File: src/rtl/mem_port_arbiter.sv
// mem_port_arbiter: shares one single-ported, 1-cycle-read-latency
// byte-lane memory between the instruction port (I) and data port (D).
//
// Ports:
//   clock, reset       rising-edge clock, synchronous active-high reset
//   i_req..i_wdata     I request bundle, held stable until i_gnt
//   i_gnt              I accepted this cycle (combinational)
//   i_rvalid/rdata/err I response, one cycle after a read/illegal grant
//   d_*                same set for the data port
//   mem_*              shared memory bus; mem_data_out is registered data
module mem_port_arbiter #(
  parameter int MODE     = 0,
  parameter int MAX_WAIT = 4
) (
  input  logic        clock,
  input  logic        reset,
  input  logic        i_req,
  input  logic [31:0] i_addr,
  input  logic [3:0]  i_width,
  input  logic        i_write,
  input  logic [31:0] i_wdata,
  output logic        i_gnt,
  output logic        i_rvalid,
  output logic [31:0] i_rdata,
  output logic        i_err,
  input  logic        d_req,
  input  logic [31:0] d_addr,
  input  logic [3:0]  d_width,
  input  logic        d_write,
  input  logic [31:0] d_wdata,
  output logic        d_gnt,
  output logic        d_rvalid,
  output logic [31:0] d_rdata,
  output logic        d_err,
  output logic [31:0] mem_address,
  output logic [3:0]  mem_width,
  output logic        mem_write_en,
  output logic [31:0] mem_data_in,
  input  logic [31:0] mem_data_out
);

  localparam logic [3:0] LP_MAX = 4'(MAX_WAIT);

  localparam logic [1:0] OWN_NONE = 2'd0;
  localparam logic [1:0] OWN_I    = 2'd1;
  localparam logic [1:0] OWN_D    = 2'd2;

  logic        r_last_d;
  logic [3:0]  r_wait;
  logic [1:0]  r_owner;
  logic        r_err;

  logic        w_i_win;
  logic        w_d_win;
  logic        w_gnt;
  logic        w_legal;
  logic [31:0] w_addr;
  logic [3:0]  w_width;
  logic        w_write;
  logic [31:0] w_wdata;
  logic        w_i_own;
  logic        w_d_own;

  // Winner selection; nothing is granted while in reset.
  always_comb begin
    w_i_win = 1'b0;
    w_d_win = 1'b0;
    if (!reset) begin
      unique case (1'b1)
        (i_req && !d_req): w_i_win = 1'b1;
        (d_req && !i_req): w_d_win = 1'b1;
        (i_req && d_req): begin
          if (MODE == 0)
            w_i_win = (r_wait == LP_MAX);
          else
            w_i_win = r_last_d;
          w_d_win = !w_i_win;
        end
        default: ;
      endcase
    end
  end

  assign w_gnt = w_i_win | w_d_win;
  assign i_gnt = w_i_win;
  assign d_gnt = w_d_win;

  always_comb begin
    w_addr  = w_d_win ? d_addr  : i_addr;
    w_width = w_d_win ? d_width : i_width;
    w_write = w_d_win ? d_write : i_write;
    w_wdata = w_d_win ? d_wdata : i_wdata;
  end

  always_comb begin
    case (w_width)
      4'd1:    w_legal = 1'b1;
      4'd2:    w_legal = !w_addr[0];
      4'd4:    w_legal = (w_addr[1:0] == 2'b00);
      default: w_legal = 1'b0;
    endcase
  end

  // Illegal grants leave the bus idle so memory is never touched.
  always_comb begin
    mem_address  = '0;
    mem_width    = '0;
    mem_write_en = 1'b0;
    mem_data_in  = '0;
    if (w_gnt && w_legal) begin
      mem_address  = w_addr;
      mem_width    = w_width;
      mem_write_en = w_write;
      mem_data_in  = w_wdata;
    end
  end

  always_ff @(posedge clock) begin
    if (reset) begin
      r_last_d <= 1'b1;
      r_wait   <= '0;
      r_owner  <= OWN_NONE;
      r_err    <= 1'b0;
    end else begin
      if (w_gnt)
        r_last_d <= w_d_win;
      if (i_req && !w_i_win) begin
        if (r_wait != LP_MAX)
          r_wait <= r_wait + 4'd1;
      end else begin
        r_wait <= '0;
      end
      // Only reads and rejected requests owe a response.
      if (w_gnt && (!w_write || !w_legal)) begin
        r_owner <= w_d_win ? OWN_D : OWN_I;
        r_err   <= !w_legal;
      end else begin
        r_owner <= OWN_NONE;
        r_err   <= 1'b0;
      end
    end
  end

  assign w_i_own  = !reset && (r_owner == OWN_I);
  assign w_d_own  = !reset && (r_owner == OWN_D);

  assign i_rvalid = w_i_own;
  assign i_err    = w_i_own && r_err;
  assign i_rdata  = (w_i_own && !r_err) ? mem_data_out : '0;

  assign d_rvalid = w_d_own;
  assign d_err    = w_d_own && r_err;
  assign d_rdata  = (w_d_own && !r_err) ? mem_data_out : '0;

endmodule

File: config.mk
export PLATFORM = ihp-sg13g2
export DESIGN_NAME = mem_port_arbiter
export DESIGN_NICKNAME = d
export VERILOG_FILES = /design/src/rtl/mem_port_arbiter.sv
export SDC_FILE = /design/constraint.sdc
export NUM_CORES = 1
export LEC_CHECK = 0
export ABC_AREA = 1
export BUFFER_PORTS_ARGS = -buffer_cell sg13g2_buf_2
export CAP_MARGIN = 20
export CELL_PAD_IN_SITES_DETAIL_PLACEMENT = 1
export CELL_PAD_IN_SITES_GLOBAL_PLACEMENT = 1
export CORE_MARGIN = 25
export CORE_UTILIZATION = 21
export DETAILED_ROUTE_END_ITERATION = 6
export MAX_ROUTING_LAYER = Metal4
export PLACE_DENSITY_LB_ADDON = 0.15
export SLEW_MARGIN = 40
export SYNTH_ARGS = -nofsm -noshare
export SYNTH_HDL_FRONTEND = slang
export SYNTH_SLANG_ARGS = --single-unit
File: constraint.sdc
create_clock -name clock -period 1.6 [get_ports clock]
set_input_delay 0.16 -clock clock [delete_from_list [all_inputs] [get_ports clock]]
set_output_delay 0.16 -clock clock [all_outputs]
set_load 0.02 [all_outputs]
======== Word-level counts from Yosys, hierarchy flattened ========
Cells that the tools add are included.
W data, S select, Z words.
word-level totals
  bits in registers ....................... 7
  input port bits ......................... 174
  output and inout port bits .............. 139
  word-level logic and storage cells ...... 55
cells by class
  $add $sub $neg .......................... 1
  equality and inequality tests ........... 7
  muxes and demuxes ....................... 16
  bitwise logic cells ..................... 3
  reductions and logical operators ........ 25
operators by type and width
  cell                   number
  $mux W32               6
  $logic_and A1 B1 Y1    12
  $logic_not A1 Y1       9
  $eq A4 B3 Y1 const B   2
  $mux W4                2
  $add A4 B1 Y4 const B  1
  $eq A4 B1 Y1 const B   1
  $eq A4 B2 Y1 const B   1
  $mux W1                4
  $ne A4 B3 Y1 const B   1
  $pmux W1 S2            2
  $reduce_or A2 Y1       2
  $pmux W1 S3            1
  $eq A2 B1 Y1 const B   1
  $eq A2 B2 Y1 const B   1
  $logic_not A2 Y1       1
  $mux W2                1
  $not A1 Y1             2
  $logic_or A1 B1 Y1     1
  $or A1 B1 Y1           1

======== Logic depth before layout (Yosys ltp) ========
  depth in word-level cells ............... 12
  mapped depth ............................ 17
  depth with buffers taken out ............ 12

======== Worst setup path after synthesis ========
OpenSTA, ideal clock, no wires.
  path kind ............................... reg-to-output
  from .................................... register r_wait[0]
  to ...................................... output port mem_address[0]
  arrival ................................. 1227 ps
  required time ........................... 1440 ps
  setup slack ............................. 213 ps
  stages on the path, launching flop included .. 16
  buffers on the path ..................... 4
  cells stage by stage .................... dfrbpq_1 -> nor2_2 -> nand3_1 -> buf_4 -> nand2_2 -> buf_8 -> nand2_1 -> nand2_1 -> nand2_2 -> inv_1 -> nand2_1 -> nand2_1 -> nand3_1 -> buf_4 -> buf_2 -> nor2_1
on the way
  longest elaborated chain between the ends .. 9
  elaborated cells on any way between the ends .. 17
  those cells by class .................... eq/ne: 4; mux: 8; bitwise: 1; reduce/logical: 4
RTL lines
  what                                        line    RTL
  from (decl)                                 49      logic [3:0] r_wait;
  from (signal assigned)                      129     r_wait <= r_wait + 4'd1;
  $eq A4 B3 Y1 *                              74      w_i_win = (r_wait == LP_MAX);
  $logic_not A1 Y1                            77      w_d_win = !w_i_win;
  $pmux W1 S2                                 69      unique case (1'b1)
  $mux W1                                     68      if (!reset) begin
  $mux W4 or $mux W32 (tied branches)         90, 89
  $eq A4 B3 Y1, or another cell as far along  96      case (w_width)
  $pmux W1 S3                                 96
  $logic_and A1 B1 Y1                         110     if (w_gnt && w_legal) begin
  $mux W32 *                                  110
  to (decl)                                   35      output logic [31:0] mem_address,
Mark *: on every way between the ends. The rest lies on a longest branch, timed or not.

======== Worst setup path in the final report ========
  from .................................... register r_wait[2]
  to ...................................... output port mem_address[31]
Same word-level chain as after synthesis.

==> results.cfg <==
[setup_path]
worstPathMaxFanout = 7
reg2reg_slack_ns = 0.22
cp.required_ns = 1.44
end_kind = output port
r2r-end = r_owner[1]
crit_path_max_incr_delay_ns = 0.19
reg2reg_from = r_wait[2]
critPathKind = flop to output port
crit_path_start_kind = flop
worstPathArrival_ns = 1.61
crit_path_cell_trace = inv_2 -> nor2_2 -> nand3_1 -> buf_2 -> nand3_1 -> nand2_1 -> nor2_2 -> nand2b_1 -> nand2_2 -> nand3_1 -> buf_8 -> buf_16 -> buf_16 -> nor2_2 -> buf_8
crit_slowest_cell = dfrbpq_1
ff2ff_path_depth = 12

[routing]
firstDrtPassIters = 4
ant_nets = 0
routed_wl_mm = 23.5
routedWlPerCell_um = 29.8
vias_per_cell = 4.66
wl_metal3_mm = 12.1
drc = 0
wl_metal2_mm = 11.2
wl_metal4_um = 317
drtIter0Drc = 158
vias = 3690

[pwr]
power.share.clock_pct = 12.5
power_density_nw_per_um2 = 118
seqPwrFrac_pct = 26.8
pwr-share-comb_pct = 60.7
internal_power_w = 0.000604
power.switching_w = 0.000313
peakVddDrop_uv = 2930
p_sw_share_pct = 34.1
p_leak_nw = 549

[logic_synthesis]
synth-warning-count = 1
syn_area_um2 = 3720
yosys-top-cells-area = nor2_1 (24%), a21oi_1 (16%), nor2b_1 (16%)
yosysMostFrequentCell = nor2_1
synth_cell_types = 24
synthSimpleGateAreaFrac_pct = 56.6
syn_area_per_cell_um2 = 9.04
synth_seq_area_share_pct = 9.21
synthFlopType = dfrbpq_1
synth_xor_area_share_pct = 0.390
syn-instance-count = 412
synth_top_area_share_pct = 23.6
synth_common_cells = nor2_1 (121), a21oi_1 (66), nor2b_1 (66)
synth_top_area_cell = nor2_1
yosys_register_bits = 7
synth_comb_area_leader = simple AND/OR/NAND/NOR gates
synth_compound_area_share_pct = 16.6
synth_mux_area_share_pct = 0

[sta]
maxSlewViolCount = 0
min_period_over_period_pct = 111
min_period_ns = 1.77
fin_ws_ns = -0.170
slew_headroom_pct = 90.4
drv_fanout = 0
setup-violations-final = 68
finalHoldViolations = 0
fmax_ghz = 0.565
tightest_slew_ns = 0.240
rsz0062_at_grt = yes
clock_skew_ns = 0.00128
hold-worst-slack_ns = 0.281

[cts]
clock-sinks = 7
clk_pin_slew_ns = 0.04
clock_path_buffers = 2
htreeDepth = 1
clk_latency_ns = 0.16
cts_tree = built
cts_buffers = 3
clockRootBuffer = buf_4

[run]
maxCapViolations = 0

[die]
die_w_um = 183
row_count = 34
dieArea_um2 = 33600
die_h_um = 183
core_area_um2 = 17000
start_util_pct = 21.9
n_tap_cell = 0
ios = 313

[status]
failed_checks = setup timing
status = finished, violations left

[hold_path]
min_path_cells = 4
whs_endpoint = r_wait[3]
hold_path_startpoint = i_req
min_path_type = input pin to flop

[placement]
place.detailed.instances = 762
gp_congestion = 0.837
dp_hpwl_mm = 20.9
dpl_cell_area_um2 = 6760
io_buffers = 311
place_ws_ns = -0.0451

[final_layout]
fin_cells = 791
postLayoutCoreUtil_pct = 45.6
final_area_um2 = 7760
synthToLayoutAreaGrowth_pct = 108
drive_gt1_share_pct = 52.7
antenna_cells = 0
nets = 966

[global_route]
grt_pass1_vias = 4047
track_usage_pct = 12.3
grt_max_degree = 9
grt-ovfl-total = 0
antenna_found_initial = 0
grt_pass1_wl_mm = 32.4
-- logic make-up (layout without fill, tap and decap cells) --
kind of cell	count (synthesis)	in the layout
DFF	7	7
buffers and inverters	80	453
other	2	8
AOI/OAI and AO/OA	68	68
and+or+nand+nor	254	254
xor gates and xnor gates	1	1
-- metal layers --
metal	track usage (%)	vias to the layer above	part of all wire, %
Metal4	0.213	0	1.3
Metal3	16.1	43	51
Metal1	-	2000	-
Metal5	-	-	0
Metal2	19.5	1647	47
-- critical path: cells and delay by family (launching register included) --
kind / cells / cell delay, ns
simple gates: 9 / 0.71
buf+inv: 6 / 0.55
flops: 1 / 0.19
-- cell usage in the layout (no fill, tap or decap), drive strengths merged --
cell / n
and3: 1
nand2: 23
nand2b: 4
tiehi: 7
a21oi: 66
tielo: 1
dfrbpq: 7
nor3: 4
nand3: 10
nor2b: 66
o21ai: 2
nor2: 144
buf: 403
inv: 50
and2: 2
xnor2: 1
-- layout make-up --
class	count	area, um^2
tie	8	58.1
clock buffer	3	43.5
clock inverter	1	5.44
inverter	49	270
sequential	7	347
multi-input combinational	323	2900
fill	1438	9260
timing repair buffer	400	4140
-- through the flow --
stage          setup TNS, ns  power, W
6_report               -8.92  0.000917
5_1_grt               -19.36  0.000980
4_1_cts                -8.05  0.000888
3_5_place_dp          -0.399  0.000742
3_3_place_gp               0  0.000726
2_1_floorplan              0  0.000490
-- worst max path at each step --
stage	end	from	slack, ns	cells after the start
finish	mem_address[31]	r_wait[2]	-0.17	15
global route	mem_address[15]	r_wait[2]	-0.32	15
CTS	mem_address[31]	r_wait[2]	-0.17	15
detailed placement	mem_address[19]	r_wait[2]	-0.05	15
global placement	mem_address[19]	r_wait[2]	0.03	15
floorplan	mem_address[0]	r_wait[0]	0.21	15
-- registers in the layout, summed over array words and instances, names as in the netlist --
signal	cells
r_err	1
r_owner	2
r_wait	4
-- power by group through the flow --
stage	registers (W)	clock network, W	logic (W)
2_1_floorplan	0.000248	0	0.000242
3_3_place_gp	0.000248	0	0.000478
3_5_place_dp	0.000248	0	0.000494
4_1_cts	0.000246	0.000118	0.000524
5_1_grt	0.000246	0.000128	0.000606
6_report	0.000246	0.000114	0.000557
-- repair_timing --
| action | 4_1_cts | 5_1_grt |
|---|---|---|
| hold buffers | 0 | 0 |
| endpoints found under the setup margin | 68 | 76 |
| pin swaps | 5 | 10 |
| setup buffers | 28 | 5 |
| gates resized for setup | 47 | 60 |
Power figures use the tool's default switching activity.
